File: src/rtl/apb_pkg.sv
// Shared types and constants for the APB completer memory endpoint.
package apb_pkg;

    // Completer FSM: IDLE waits for SETUP, ACCESS runs wait states and completes.
    typedef enum logic {
        IDLE   = 1'b0,
        ACCESS = 1'b1
    } apb_state_e;

    // Byte address bits below the word index.
    localparam int ADDR_LSB   = 2;
    // Width of the wait-state down-counter; bounds WAIT_STATES to 0..15.
    localparam int WAIT_CNT_W = 4;

    // Response codes carried in the captured error flag.
    localparam logic APB_OKAY   = 1'b0;
    localparam logic APB_SLVERR = 1'b1;

endpackage

File: src/rtl/apb_regfile.sv
// Word-addressed storage array: async clear, synchronous single write port,
// combinational read port.
module apb_regfile #(
    parameter int DEPTH  = 16,
    parameter int DATA_W = 32,
    parameter int IDX_W  = $clog2(DEPTH)
) (
    input  logic              clk,
    input  logic              rst_n,
    input  logic              we,
    input  logic [IDX_W-1:0]  wr_idx,
    input  logic [DATA_W-1:0] wr_data,
    input  logic [IDX_W-1:0]  rd_idx,
    output logic [DATA_W-1:0] rd_data
);

    logic [DATA_W-1:0] mem [DEPTH];

    // Clear every word on reset; otherwise commit one word when enabled.
    always_ff @(posedge clk or negedge rst_n) begin
        if (!rst_n) begin
            for (int i = 0; i < DEPTH; i++) begin
                mem[i] <= '0;
            end
        end else if (we) begin
            mem[wr_idx] <= wr_data;
        end
    end

    // Read is combinational so the SETUP edge can register PRDATA directly.
    assign rd_data = mem[rd_idx];

endmodule

File: src/rtl/apb_completer_mem.sv
// APB completer backed by a small register array. Captures the request in
// SETUP, holds PREADY low for WAIT_STATES ACCESS cycles, then completes.
// Misaligned or out-of-range addresses complete with PSLVERR and touch nothing.
module apb_completer_mem #(
    parameter int ADDR_W      = 32,
    parameter int DATA_W      = 32,
    parameter int DEPTH       = 16,
    parameter int WAIT_STATES = 0
) (
    input  logic              PCLK,
    input  logic              PRESETn,
    input  logic              PSEL,
    input  logic              PENABLE,
    input  logic              PWRITE,
    input  logic [ADDR_W-1:0] PADDR,
    input  logic [DATA_W-1:0] PWDATA,
    output logic              PREADY,
    output logic [DATA_W-1:0] PRDATA,
    output logic              PSLVERR
);

    import apb_pkg::*;

    localparam int IDX_W  = $clog2(DEPTH);
    localparam int WORD_W = ADDR_W - ADDR_LSB;

    // The wait counter is only WAIT_CNT_W bits wide; reject larger settings.
    if (WAIT_STATES < 0 || WAIT_STATES > (1 << WAIT_CNT_W) - 1) begin : g_bad_wait_states
        $error("apb_completer_mem: WAIT_STATES must be in 0..15");
    end
    if (DEPTH < 2) begin : g_bad_depth
        $error("apb_completer_mem: DEPTH must be at least 2");
    end

    apb_state_e            state;
    logic [WAIT_CNT_W-1:0] wait_cnt;
    logic [IDX_W-1:0]      idx_q;
    logic                  write_q;
    logic [DATA_W-1:0]     wdata_q;
    logic                  err_q;

    logic [WORD_W-1:0]     word_addr;
    logic [IDX_W-1:0]      rd_idx;
    logic                  setup_err;
    logic                  setup;
    logic                  mem_we;
    logic [DATA_W-1:0]     rd_data;

    // Decode of the live bus address, used only at the SETUP edge.
    assign word_addr = PADDR[ADDR_W-1:ADDR_LSB];
    assign rd_idx    = word_addr[IDX_W-1:0];
    assign setup_err = (PADDR[ADDR_LSB-1:0] != '0) || (word_addr >= WORD_W'(DEPTH));
    assign setup     = PSEL && !PENABLE;

    // PREADY comes from registered state and counter plus the bus qualifiers,
    // so it cannot glitch from the address or data paths.
    assign PREADY  = (state == ACCESS) && PSEL && PENABLE && (wait_cnt == '0);
    assign PSLVERR = PREADY && (err_q == APB_SLVERR);
    assign mem_we  = PREADY && write_q && (err_q == APB_OKAY);

    apb_regfile #(
        .DEPTH  (DEPTH),
        .DATA_W (DATA_W),
        .IDX_W  (IDX_W)
    ) u_regfile (
        .clk     (PCLK),
        .rst_n   (PRESETn),
        .we      (mem_we),
        .wr_idx  (idx_q),
        .wr_data (wdata_q),
        .rd_idx  (rd_idx),
        .rd_data (rd_data)
    );

    // Transfer FSM: capture on SETUP, count wait states, complete or abort.
    always_ff @(posedge PCLK or negedge PRESETn) begin
        if (!PRESETn) begin
            state    <= IDLE;
            wait_cnt <= '0;
            idx_q    <= '0;
            write_q  <= 1'b0;
            wdata_q  <= '0;
            err_q    <= APB_OKAY;
            PRDATA   <= '0;
        end else begin
            case (state)
                IDLE: begin
                    // ACCESS-phase signalling without a prior SETUP is ignored.
                    if (setup) begin
                        state    <= ACCESS;
                        wait_cnt <= WAIT_CNT_W'(WAIT_STATES);
                        idx_q    <= rd_idx;
                        write_q  <= PWRITE;
                        wdata_q  <= PWDATA;
                        err_q    <= setup_err ? APB_SLVERR : APB_OKAY;
                        // Read data is fetched now and held through the wait states.
                        if (!PWRITE) begin
                            PRDATA <= setup_err ? '0 : rd_data;
                        end
                    end
                end
                ACCESS: begin
                    if (!(PSEL && PENABLE)) begin
                        // Requester dropped the transfer: abandon without writing.
                        state <= IDLE;
                    end else if (wait_cnt != '0) begin
                        wait_cnt <= wait_cnt - 1'b1;
                    end else begin
                        // PREADY is high this cycle; the write commits via mem_we.
                        state <= IDLE;
                    end
                end
                default: state <= IDLE;
            endcase
        end
    end

endmodule

File: config.mk
export PLATFORM = ihp-sg13g2
export DESIGN_NAME = apb_completer_mem
export DESIGN_NICKNAME = d
export VERILOG_FILES = /design/src/rtl/apb_pkg.sv /design/src/rtl/apb_regfile.sv /design/src/rtl/apb_completer_mem.sv
export SDC_FILE = /design/constraint.sdc
export NUM_CORES = 1
export LEC_CHECK = 0
export ABC_AREA = 1
export BUFFER_PORTS_ARGS = -buffer_cell sg13g2_buf_2
export CORE_UTILIZATION = 56
export CTS_CLUSTER_SIZE = 5
export DETAILED_ROUTE_END_ITERATION = 8
export GPL_TIMING_DRIVEN = 0
export HOLD_SLACK_MARGIN = 0.08
export PLACE_DENSITY_LB_ADDON = 0.05
export SLEW_MARGIN = 20
export SYNTH_ARGS = -nofsm -noshare
export SYNTH_HDL_FRONTEND = slang
export SYNTH_SLANG_ARGS = --single-unit
File: constraint.sdc
create_clock -name PCLK -period 1.5 [get_ports PCLK]
set_clock_uncertainty 0.2 [all_clocks]
set_input_delay 0.3 -clock PCLK [delete_from_list [all_inputs] [get_ports PCLK]]
set_output_delay 0.3 -clock PCLK [all_outputs]
set_load 0.005 [all_outputs]
* After elaboration in Yosys (flattened, before gate mapping)
Cells that the tools add are included.
** Word-level totals
- Register bits after elaboration :: 587
- Input bits :: 69
- Logic and storage cells :: 69
** Operators by class
- Order comparisons :: 4
- Multiplexer cells :: 16
- Reduce and logical (&&, ||, !) cells :: 17
- Bitwise operators :: 5
- Add/subtract/negate cells :: 1
- Equality and inequality tests :: 3
** Operators with widths (count)
- bitwise mux 512 bit :: 1
- binary-select mux 32 bit (select 4 bit) :: 1
- demux 32 bit (select 4 bit) :: 1
- 2-to-1 mux 32 bit :: 4
- greater-or-equal comparator 30 x 5 -> 1 bit, second input constant :: 1
- 2-to-1 mux 4 bit :: 3
- greater-or-equal comparator 5 bit, second input constant :: 2
- inverter 4 -> 5 bit :: 2
- logical AND 1 bit :: 9
- case mux 4 bit (2 select lines) :: 1
- AND reduction 3 bit :: 2
- < comparator 5 x 1 -> 1 bit, second input constant :: 1
- zero test 4 bit :: 1
- 2-to-1 mux 1 bit :: 4
- != test 2 x 1 -> 1 bit, second input constant :: 2
- nonzero test 4 bit :: 1
- subtractor 4 x 1 -> 4 bit, second input constant :: 1
- inverter 1 bit :: 3
- != test 2 bit, second input constant :: 1
- case mux 1 bit (2 select lines) :: 1
- AND reduction 2 bit :: 1
- nonzero test 2 bit :: 1
- zero test 1 bit :: 1
- logical OR 1 bit :: 1

* Longest topological paths before layout
Gate-level depths: netlist of the first run.
- Depth after elaboration :: 6
- Depth in mapped cells :: 11

* By module
From an unflattened synthesis of the first run, not the netlist that was laid out.
** Second synthesis, totals
- Cell total of the unflattened synthesis :: 3351
- Area total of the unflattened synthesis :: 55096.1 µm²
** By module, submodules not included
- apb_regfile :: times used 1, cells an instance 3032, area each 48845.5 µm²
- apb_completer_mem :: times used 1, cells an instance 319, area each 6250.6 µm²

* Worst setup path before layout of the first run
Ideal clock, no wire load.
- Path type :: input to register
- Start :: input PSEL
- End :: register u_regfile.mem[232] in the netlist's numbering
- Arrival :: 1149 ps
- Library setup time :: 119 ps
- Cell stages on the path :: 8
- Data required time :: 1181 ps
- Setup slack :: 32 ps
- Cell sequence :: nand3_1 -> buf_1 -> nor4_1 -> buf_4 -> buf_16 -> buf_16 -> nand4_1 -> nand2_2
** Between the ends
- Cells in the longest elaborated chain, start to end :: 5
** RTL lines
- start: declaration :: line apb_completer_mem.sv:12 : input logic PSEL,
- logical AND 1 bit (3 in series) :: line apb_completer_mem.sv:57 : assign PREADY = (state == ACCESS) && PSEL && PENABLE && (wait_cnt == '0);
- logical AND 1 bit (2 in series) :: line apb_completer_mem.sv:59 : assign mem_we = PREADY && write_q && (err_q == APB_OKAY);
- end signal: indexed assignment :: line apb_regfile.sv:26 : mem[wr_idx] <= wr_data;
- end: declaration :: line apb_regfile.sv:17 : logic [DATA_W-1:0] mem [DEPTH];
No other way between the ends.
A chain may end at the register's enable or synchronous reset.

* Worst setup path in the final report of the first run
- Start :: register wait_cnt[0]
- End :: register u_regfile.mem[385] in the netlist's numbering
** Between the ends
- Cells in the longest elaborated chain, start to end :: 4
** RTL lines
- start: declaration :: line apb_completer_mem.sv:36 : logic [WAIT_CNT_W-1:0] wait_cnt;
- start signal: assignment :: line apb_completer_mem.sv:91 : wait_cnt <= WAIT_CNT_W'(WAIT_STATES);
- start signal: assignment :: line apb_completer_mem.sv:107 : wait_cnt <= wait_cnt - 1'b1;
- zero test 4 bit :: line apb_completer_mem.sv:57
- logical AND 1 bit :: line apb_completer_mem.sv:57
- logical AND 1 bit (2 in series) :: line apb_completer_mem.sv:59
No other way between the ends.

==> results of run 1 <==
-- worst register-to-register path, stage delays in order (launching register included) --
cell and delay [ns]:
dfrbpq_2 0.19, nor3_2 0.13, nand2_2 0.07, buf_2 0.08, nor3_2 0.10, buf_8 0.12, buf_16 0.07, buf_1 0.08
nand4_1 0.18, buf_8 0.17, buf_16 0.09, buf_16 0.07, buf_8 0.07, nand2_2 0.03, nand2_2 0.06
-- final timing paths --
check,start,to,slack [ns],cells past startpoint
max,wait_cnt[0],u_regfile.mem[385],-0.34,14
min,PRDATA[31],PRDATA[31],0.08,2
max reg2reg,wait_cnt[0],u_regfile.mem[385],-0.34,14
min reg2reg,PRDATA[31],PRDATA[31],0.08,2
max in group asynchronous,PRESETn,u_regfile.mem[219],0.09,5
min in group asynchronous,PRESETn,u_regfile.mem[66],0.20,2
-- registers in the layout, summed over array words and instances, names as in the netlist --
register / count
write_q: 1
err_q: 1
wdata_q: 32
wait_cnt: 4
idx_q: 4
state: 1
PRDATA: 32
u_regfile.mem: 512
-- routing by layer --
metal   wire, um  up-vias  global-route usage
Metal3     95900     3479              0.3333
Metal2     90860    16920              0.4686
Metal4     31990      314             0.04281
Metal5      4849        -            0.007968
Metal1         -    15040                   -
-- placed cells by master, fill, tap and decap left out, drive strengths merged --
master,Yosys,final
dfrbpq,587,587
nand3,484,484
inv,17,17
nand4,528,528
nor4,3,3
o21ai,11,11
a22oi,1,1
mux2,32,32
dlygate4sd3,0,34
xnor2,1,1
nand2b,1,1
nor3,5,5
a21o,1,1
buf,431,1342
nand2,1617,1617
nor2,20,20
nor2b,1,1
-- power by group through the flow --
| stage | combinational (mW) | clock (mW) | sequential (mW) |
|---|---|---|---|
| after floorplan | 2.45 | 0 | 22.6 |
| after global placement | 4.58 | 0 | 23.1 |
| after detailed placement | 5.42 | 0 | 22.6 |
| after CTS | 6.05 | 23.6 | 22.5 |
| after global routing | 6.71 | 24.3 | 22.6 |
| final | 6.54 | 23.9 | 22.5 |
-- final cells by class --
type                       instances  area, sq um
buffer                           405         6548
sequential                       587        28760
clock buffer                     178         8052
multi-input combinational       2705        25640
timing repair buffer             793        14650
inverter                          17        101.6
fill                            3862        22970
-- through the flow --
stage	power [mW]	TNS, ns	util
final	52.95	-116.01	0.7847
after global routing	53.59	-148.52	0.7847
after CTS	52.12	-107.44	0.7617
after detailed placement	28.05	-747.36	0.6071
after global placement	27.65	-3795.83	0.5752
after floorplan	25.02	0	-
-- what timing repair did --
action / in CTS / in global routing
pin swaps: 69 / 71
resized for setup: 947 / 323
setup buffers: 147 / 55
setup endpoints to repair: 771 / 777
hold endpoints to repair: 34 / 1
hold buffers: 34 / 1
-- cell families (layout without fill, tap and decap cells) --
group,Yosys count,after routing
AND/OR/NAND/NOR,2659,2659
flip-flops,587,587
buffers and inverters,448,1393
multiplexers,32,32
AO/OA/AOI/OAI,13,13
XOR/XNOR,1,1
==> results.md, run 1 <==
* Min cycle time layout at 1.844 ns
* Worst VDD drop at 20560 uV
* Areal power density over the cells at 632.2 nW/um^2
* Initial antenna violation count at 0
* Proportion of synthesized chip area in sequential cells at 0.4753
* Horizontal extent of the die at 363.7 um
* Final Cycle Share at 1.229
* TritonCTS clock tree: done
* Portion of netlist area occupied by mux cells at 0.009597
* Starting density of the core at 0.5668
* CTS root buf: buf_16
* Proportion of power drawn by combinational gates at 0.123
* Xor-xnor portion of the synthesized cell area at 0.0002399
* Clock slew at the register clock pins of the worst setup and hold paths at about 0.02 ns
* Fraction of post-synthesis cell area in the top cell type by area at 0.4753
* Synthesized netlist net count at 3809
* Worst-Skew Late Latency at 0.40 ns
* Highest net fanout along the worst path at 4
* Buf/Inv on CP at 8
* Syn Std Cell Area at 60500 sq um
* Overall track demand over capacity in global routing at 0.2094
* Internal power contribution at 41.35 mW
* Overflow left after global routing at 0
* Element type at the critical path end: register
* Top-Level Pins at 103
* Total of flip-flops plus latches after synthesis at 587
* Final non-filler cell area at 83760 sq um
* Transition at the pin with the smallest max-transition slack at 0.4456 ns
* H-tree levels at 5
* Fraction of final layout cells sized beyond drive strength 1 at 0.3680
* N_diodes at 0
* Final Hold Vio Count at 0
* Net switching component of the power at 11.60 mW
* Average routed wire per standard cell at 47.73 um
* Maximum number of pins on one net before global-route repair at 17
* First-pass GRT wire length at ~300 mm
* Worst max-slew margin expressed relative to the limit at 0.8223
* Worst slack on hold paths at 0.08160 ns
* Max-fanout violation count at 1
* Inst Count DP at 4308
* Relative area change from synthesis to final layout at 38.44%
* Final WS setup at -0.3440 ns
* Number of standard cells after synthesis at between 3000 and 4000
* Via Count at between 30000 and 40000
* Violations in the final reports: fanout limit, setup timing
* Kind of cell adding the most delay to the critical path: buffers and inverters
* Post-placement setup slack at -1.472 ns
* Top cells by area in the synthesized netlist: dfrbpq_1 (48%), nand2_1 (12%), nand2_2 (11%)
* Total count of max-transition violations in the final report at 0
* Tapcells at 0
* Share of the synthesized area in compound gates (AO/OA/AOI/OAI) at 0.002039
* Most frequently used flop master after synthesis: dfrbpq_1
* Number of different library cells in the post-synthesis netlist at 23
* Leak pwr at 2428 nW
* Element type at the critical path start: register
* Switching Fraction at 0.2191
* Via density per instance at about 7.6
* Final setup violating endpoints at around 540
* Post-route ant nets at 0
* Type of the tightest min-delay check: reg2reg
* # clock sinks at just under 600
* Die area at 132300 sq um
* Largest family of logic cells by synthesized area: simple AND/OR/NAND/NOR gates
* Final cell count without fillers at about 4700
* Critical path cell sequence: nor3_2 -> nand2_2 -> buf_2 -> nor3_2 -> buf_8 -> buf_16 -> buf_1 -> nand4_1 -> buf_8 -> buf_16 -> buf_16 -> buf_8 -> nand2_2 -> nand2_2
* Max-cap check violation count at 0
* Drt pass-1 iters at 5
* Core area at around 110000 sq um
* Most frequent cells after synthesis: nand2_1 (1016), nand2_2 (601), dfrbpq_1 (587)
* RSZ-0062 raised after global routing: true
* Post-Place Cell Area at 64800 sq um
* Die H at between 300 and 400 um
* Arrival time of the worst setup path at 1.92 ns
* Worst EP required at 1.58 ns
* Critical path's largest stage delay at 0.19 ns
* Fmax achieved at 542.3 MHz
* Vias in the first global route at 32890
* Remaining DRCs at 0
* Worst setup path category: reg2reg
* Post-Route WL at 223.6 mm
* Number of clock buffers inserted by TritonCTS at 167
* Synthesis Warnings at 1
* Post-synthesis average cell area at 16.18 sq um
* Fin nets at 4745
* Cell with the largest stage delay on the worst path: dfrbpq_2
* Starting DRC count in detailed routing at 4624
* Sequential share of power at 0.425
* Share of synthesized cell area in and, or, nand and nor gates at 0.4020
* Most area-hungry cell type in the Yosys netlist: dfrbpq_1
* Standard-cell rows at 86
* Clock buffer depth at 4
* Number of I/O port buffers at 98
* Post-DP HPWL at 164.6 mm
* Relative contribution of the clock network to total power at 0.451
* Result of the run: complete, but fails checks
* Placer Congestion at ~0.56
* Cell with the most instances after synthesis: nand2_1
Power figures use the tool's default switching activity.
==> inputs of run 2 (changes only) <==
- BUFFER_PORTS_ARGS: -buffer_cell sg13g2_buf_2 -> not set
- CORE_UTILIZATION: 56 -> 57
- DONT_BUFFER_PORTS: not set -> 1
- SETUP_SLACK_MARGIN: not set -> 0.4
==> results.md, run 2 (synthesized netlist as in run 1, its figures left out) <==
* Placer Congestion at 0.5713
* N_diodes at 0
* Clock buffer depth at 4
* Total count of max-transition violations in the final report at 0
* Worst VDD drop at 25160 uV
* Areal power density over the cells at 638.5 nW/um^2
* Tapcells at 0
* Overall track demand over capacity in global routing at 0.2103
* CTS root buf: buf_16
* Post-DP HPWL at 156.2 mm
* Core area at 104600 sq um
* RSZ-0062 raised after global routing: true
* Most frequent cells in the layout: nand2_1 (954), nand2_2 (663), dfrbpq_1 (586)
* Worst setup path category: reg2reg
* Die H at around 360 um
* Post-Route Utilization at 0.7994
* # clock sinks at approximately 600
* Fmax achieved at 467.6 MHz
* Overflow left after global routing at 0
* Final setup violating endpoints at 588
* Most common cell after layout, fill and taps aside: nand2_1
* Arrival time of the worst setup path at between 2 and 2.5 ns
* Max-fanout violation count at 1
* Result of the run: complete, but fails checks
* Final WS setup at -0.6387 ns
* Number of I/O port buffers at 0
* Fin nets at 4649
* Regs by FF count: u_regfile.mem: 512 flops, PRDATA: 32 flops, wdata_q: 32 flops
* First-pass GRT wire length at 297.2 mm
* Type of the tightest min-delay check: in2async
* Starting density of the core at 0.5786
* Post-Route WL at roughly 230 mm
* Final Hold Vio Count at 40
* Reg2reg path depth at 23
* Post-route ant nets at 0
* Initial antenna violation count at 0
* Worst max-slew margin expressed relative to the limit at 0.8012
* Horizontal extent of the die at 360.8 um
* Worst-Skew Late Latency at around 0.40 ns
* Register with the most flip-flops: u_regfile.mem
* Standard-cell rows at between 80 and 90
* Drt pass-1 iters at 5
* Via density per instance at ~7.8
* Average routed wire per standard cell at between 40 and 50 um
* Final Cycle Share at 1.426
* Worst slack on hold paths at -0.1147 ns
* Number of clock buffers inserted by TritonCTS at around 170
* Max-cap check violation count at 0
* Remaining DRCs at 0
* Transition at the pin with the smallest max-transition slack at roughly 0.50 ns
* Leak pwr at 2348 nW
* Top-Level Pins at 103
* Die area at 130200 sq um
* TritonCTS clock tree: done
* Vias in the first global route at 32320
* Aggregate negative setup slack at -225.01 ns
* Violations in the final reports: hold timing, fanout limit, setup timing
* Highest net fanout along the worst path at 4
* Relative area change from synthesis to final layout at 38.17%
* Number of flip-flops in the largest register at 512
* Element type at the critical path start: register
* Element type at the critical path end: register
* Fraction of final layout cells sized beyond drive strength 1 at 0.3317
* Via Count at approximately 36000
* Starting DRC count in detailed routing at 4635
* Min cycle time layout at 2.139 ns
* Worst EP required at 1.57 ns
* Clock slew at the register clock pins of the worst setup and hold paths at around 0.020 ns
* H-tree levels at 5
* Maximum number of pins on one net before global-route repair at 234
[run 2: cell type report]
type                       instances  area [sq um]
sequential                       587         28760
multi-input combinational       2705         25300
fill                            3575         20970
timing repair buffer             671         13820
clock buffer                     178          8052
buffer                           431          7537
inverter                          17         121.6
[run 2: per-layer routing]
metal	GRT usage	vias up	wire (um)
Metal3	0.3326	3377	97100
Metal1	-	14850	-
Metal2	0.4638	17110	92310
Metal5	0.01225	-	5862
Metal4	0.04762	378	32490
[run 2: worst max-delay path: stages, from the launching register on]
cell and delay [ns]:
dfrbpq_2 0.18, buf_8 0.08, nor3_2 0.11, buf_1 0.10, buf_1 0.07, buf_1 0.07, buf_1 0.06, buf_1 0.07
buf_1 0.07, buf_1 0.07, buf_1 0.06, buf_1 0.06, buf_1 0.07, buf_1 0.07, buf_1 0.06, buf_1 0.06
buf_1 0.06, buf_2 0.08, buf_8 0.07, buf_8 0.06, buf_8 0.06, buf_1 0.07, nand2_1 0.05, a22oi_1 0.08
[run 2: final timing paths]
check | from | endpoint | slack, ns
worst max-delay path | wait_cnt[1] | wait_cnt[3] | -0.64
worst min register to register | u_regfile.mem[104] | u_regfile.mem[104] | 0.09
worst min-delay path | PRESETn | u_regfile.mem[88] | -0.11
worst max register to register | wait_cnt[1] | wait_cnt[3] | -0.64
max in group asynchronous | PRESETn | u_regfile.mem[364] | 0.31
min in group PCLK | u_regfile.mem[104] | u_regfile.mem[104] | 0.09
[run 2: what timing repair did]
| action | in CTS | in global routing |
|---|---|---|
| resized for setup | 915 | 219 |
| setup buffers | 167 | 37 |
| endpoints found under the hold margin | 51 | 0 |
| pin swaps | 70 | 23 |
| gates cloned | 3 | 0 |
| endpoints found under the setup margin | 961 | 1144 |
| hold buffers | 35 | 0 |
[run 2: per-stage QoR]
stage | hold WS (ns) | cells | setup slack (ns) | total power [mW] | area, sq um
2_1_floorplan | 0.07033 | 3740 | 0.05211 | 25.06 | 60750
3_3_place_gp | 0.08082 | 3740 | -0.5609 | 27.07 | 60750
3_5_place_dp | 0.08324 | 4109 | -1.317 | 27.92 | 63450
4_1_cts | 0.08377 | 4492 | -0.3925 | 52.13 | 80990
5_1_grt | 0.09580 | 4589 | -0.7447 | 53.99 | 83590
6_report | -0.1147 | 4589 | -0.6387 | 53.37 | 83590
[run 2: power breakdown]
group / internal (mW) / switching, mW / total (mW)
clock network: 17.2 / 6.81 / 24.0
registers: 22.2 / 0.304 / 22.5
logic: 2.21 / 4.64 / 6.85
total: 41.6 / 11.7 / 53.4
==> inputs of run 3 (changes only) <==
- CELL_PAD_IN_SITES_DETAIL_PLACEMENT: not set -> 1
- CELL_PAD_IN_SITES_GLOBAL_PLACEMENT: not set -> 1
- CORE_UTILIZATION: 57 -> 46
==> results.md, run 3 (synthesized netlist as in run 1, its figures left out) <==
* Relative contribution of the clock network to total power at 0.451
* Number of fill cells at 7709
* Transition at the pin with the smallest max-transition slack at 0.4913 ns
* Worst EP required at 1.56 ns
* Violations in the final reports: fanout limit, setup timing
* Post-Route WL at 250.1 mm
* Inst Count DP at 4108
* Most frequent cells in the layout: nand2_1 (963), nand2_2 (654), dfrbpq_1 (587)
* Aggregate negative setup slack at -271.53 ns
* Remaining DRCs at 0
* Worst setup path category: reg2reg
* H-tree levels at 5
* Element type at the critical path start: register
* Vias in the first global route at about 33000
* Starting DRC count in detailed routing at 3558
* Type of the tightest min-delay check: in2reg
* Regs by FF count: u_regfile.mem: 512 flops, PRDATA: 32 flops, wdata_q: 32 flops
* Via Count at 34710
* Average routed wire per standard cell at 55.53 um
* Reg-to-reg endpoint: wait_cnt[3]
* Switching Fraction at 0.2285
* Leak pwr at approximately 3500 nW
* Fin nets at 4562
* Critical path cell sequence: buf_4 -> nor3_2 -> buf_1 -> buf_1 -> buf_1 -> buf_1 -> buf_2 -> buf_2 -> buf_2 -> buf_2 -> buf_2 -> buf_2 -> buf_1 -> buf_1 -> buf_1 -> buf_1 -> buf_1 -> buf_1 -> buf_1 -> buf_2 -> inv_2 -> o21ai_1 -> a22oi_1
* Final cell count without fillers at 4503
* Reg2Reg Launch Point: wait_cnt[1]
* Maximum number of pins on one net before global-route repair at 588
* Final setup violating endpoints at around 570
* Worst Min Path Start: PENABLE
* Drt pass-1 iters at 5
* Clock buffer depth at 4
* Overall track demand over capacity in global routing at 0.1961
* Arrival time of the worst setup path at 2.30 ns
* Critical path's largest stage delay at 0.16 ns
* RSZ-0062 raised after global routing: true
* Total count of max-transition violations in the final report at 0
* CTS root buf: buf_16
* Post-DP HPWL at 180.0 mm
* Areal power density over the cells at 660.7 nW/um^2
* Die area at 158100 sq um
* Max-cap check violation count at 0
* Max-fanout violation count at 11
* Horizontal extent of the die at 397.7 um
* Buf/Inv on CP at 20
* Final Hold Vio Count at 0
* Worst max-slew margin expressed relative to the limit at 0.8041
* Die H at 397.7 um
* Number of I/O port buffers at 0
* Min cycle time layout at 2.233 ns
* Hold Crit Depth at 5
* Worst VDD drop at roughly 28000 uV
* Result of the run: complete, but fails checks
* Cell with the largest stage delay on the worst path: dfrbpq_1
* Most common cell after layout, fill and taps aside: nand2_1
* Tapcells at 0
* Final Cycle Share at 1.489
* Fraction of final layout cells sized beyond drive strength 1 at 0.3192
* Highest net fanout along the worst path at 4
* Overflow left after global routing at 0
* Sequential share of power at 0.420
* Post-route ant nets at 0
* Clock slew at the register clock pins of the worst setup and hold paths at 0.02 ns
* Standard-cell rows at 95
* Number of flip-flops in the largest register at 512
* Final WS setup at -0.7334 ns
* Core area at 130000 sq um
* Initial antenna violation count at 0
* Register with the most flip-flops: u_regfile.mem
* Number of clock buffers inserted by TritonCTS at 167
* Element type at the critical path end: register
* Cell repeated most along the worst path: buf_1
* Internal power contribution at 41.31 mW
* First-pass GRT wire length at 330.2 mm
* Top-Level Pins at 103
* Kind of cell adding the most delay to the critical path: buffers and inverters
* Placer Congestion at 0.5106
* Worst hold path endpoint: write_q
* TritonCTS clock tree: done
* Register-to-Register Setup Slack at -0.73 ns
* Overall power of the completed layout at 53.55 mW
* Proportion of power drawn by combinational gates at 0.129
* Net switching component of the power at 12.24 mW
* Starting density of the core at 0.4655
* Reg2reg path depth at 23
* Fmax achieved at roughly 450 MHz
* # clock sinks at 587
* Via density per instance at roughly 7.7
* Relative area change from synthesis to final layout at 33.99%
* Worst-Skew Late Latency at 0.41 ns
* Post-placement setup slack at -1.561 ns
==> run 3: changes by cell type in the layout (fill, tap and decap cells not counted), moves of 5 or more <==
| cell | previous run | this run |
|---|---|---|
| buf_2 | 173 | 164 |
| buf_8 | 163 | 143 |
| buf_4 | 82 | 77 |
| nand2_2 | 663 | 654 |
| buf_16 | 426 | 387 |
| nand2_1 | 954 | 963 |
| buf_1 | 401 | 386 |
==> run 3: per-stage QoR <==
step | instance area (sq um) | util | hold slack [ns]
3_3_place_gp | 60750 | 0.4675 | 0.08215
2_1_floorplan | 60750 | - | 0.07033
6_report | 81060 | 0.6237 | 0.03325
3_5_place_dp | 63420 | 0.4880 | 0.08383
5_1_grt | 81050 | 0.6237 | -0.01229
4_1_cts | 79120 | 0.6088 | -0.03491
==> run 3: area by class of cell <==
| cell class | count | area [sq um] | share of cell area |
|---|---|---|---|
| Antenna cell | 1 | 5.443 | 0.00006715 |
| Inverter | 17 | 117.9 | 0.001455 |
| Buffer | 431 | 7644 | 0.09430 |
| Clock buffer | 178 | 8052 | 0.09934 |
| Timing Repair Buffer | 584 | 11230 | 0.1385 |
| Sequential cell | 587 | 28760 | 0.3548 |
| Multi-Input combinational cell | 2705 | 25260 | 0.3116 |
==> run 3: worst max path at each step <==
stage / startpoint / endpoint / slack (ns) / cells past startpoint
after floorplan: PSEL / u_regfile.mem[10] / 0.05 / 8
after global placement: PADDR[5] / PRDATA[1] / -0.84 / 7
after detailed placement: idx_q[2] / u_regfile.mem[62] / -1.56 / 12
after CTS: wait_cnt[0] / wait_cnt[2] / -0.45 / 24
after global routing: wait_cnt[1] / wait_cnt[3] / -0.83 / 23
final: wait_cnt[1] / wait_cnt[3] / -0.73 / 23
==> run 3: routing by layer <==
layer,GRT usage,up-vias,routed length [um],part of all wire
Metal5,0.005472,-,2780,0.011
Metal4,0.04905,148,27430,0.11
Metal3,0.3127,2357,109100,0.44
Metal2,0.4318,17550,110800,0.44
Metal1,-,14650,-,-
==> run 3: tightest hold or removal path, stage by stage <==
cell	delay [ns]
nor3_2	0.03
buf_8	0.08
buf_16	0.08
nor2_1	0.07
nor2b_1	0.04
==> run 3: power by group through the flow <==
| stage | Combinational [mW] | Clock [mW] | Sequential (mW) |
|---|---|---|---|
| after floorplan | 2.48 | 0 | 22.6 |
| after global placement | 4.62 | 0 | 22.7 |
| after detailed placement | 5.47 | 0 | 22.7 |
| after CTS | 6.09 | 23.8 | 22.6 |
| after global routing | 7.12 | 24.6 | 22.6 |
| final | 6.90 | 24.1 | 22.5 |
==> run 3: repair_timing <==
action / 4_1_cts / 5_1_grt
gates resized for setup: 741 / 119
setup buffers: 136 / 34
cloned: 0 / 8
setup endpoints to repair: 968 / 1171
pin swaps: 40 / 36
hold buffers: 34 / 2
hold endpoints to repair: 37 / 14
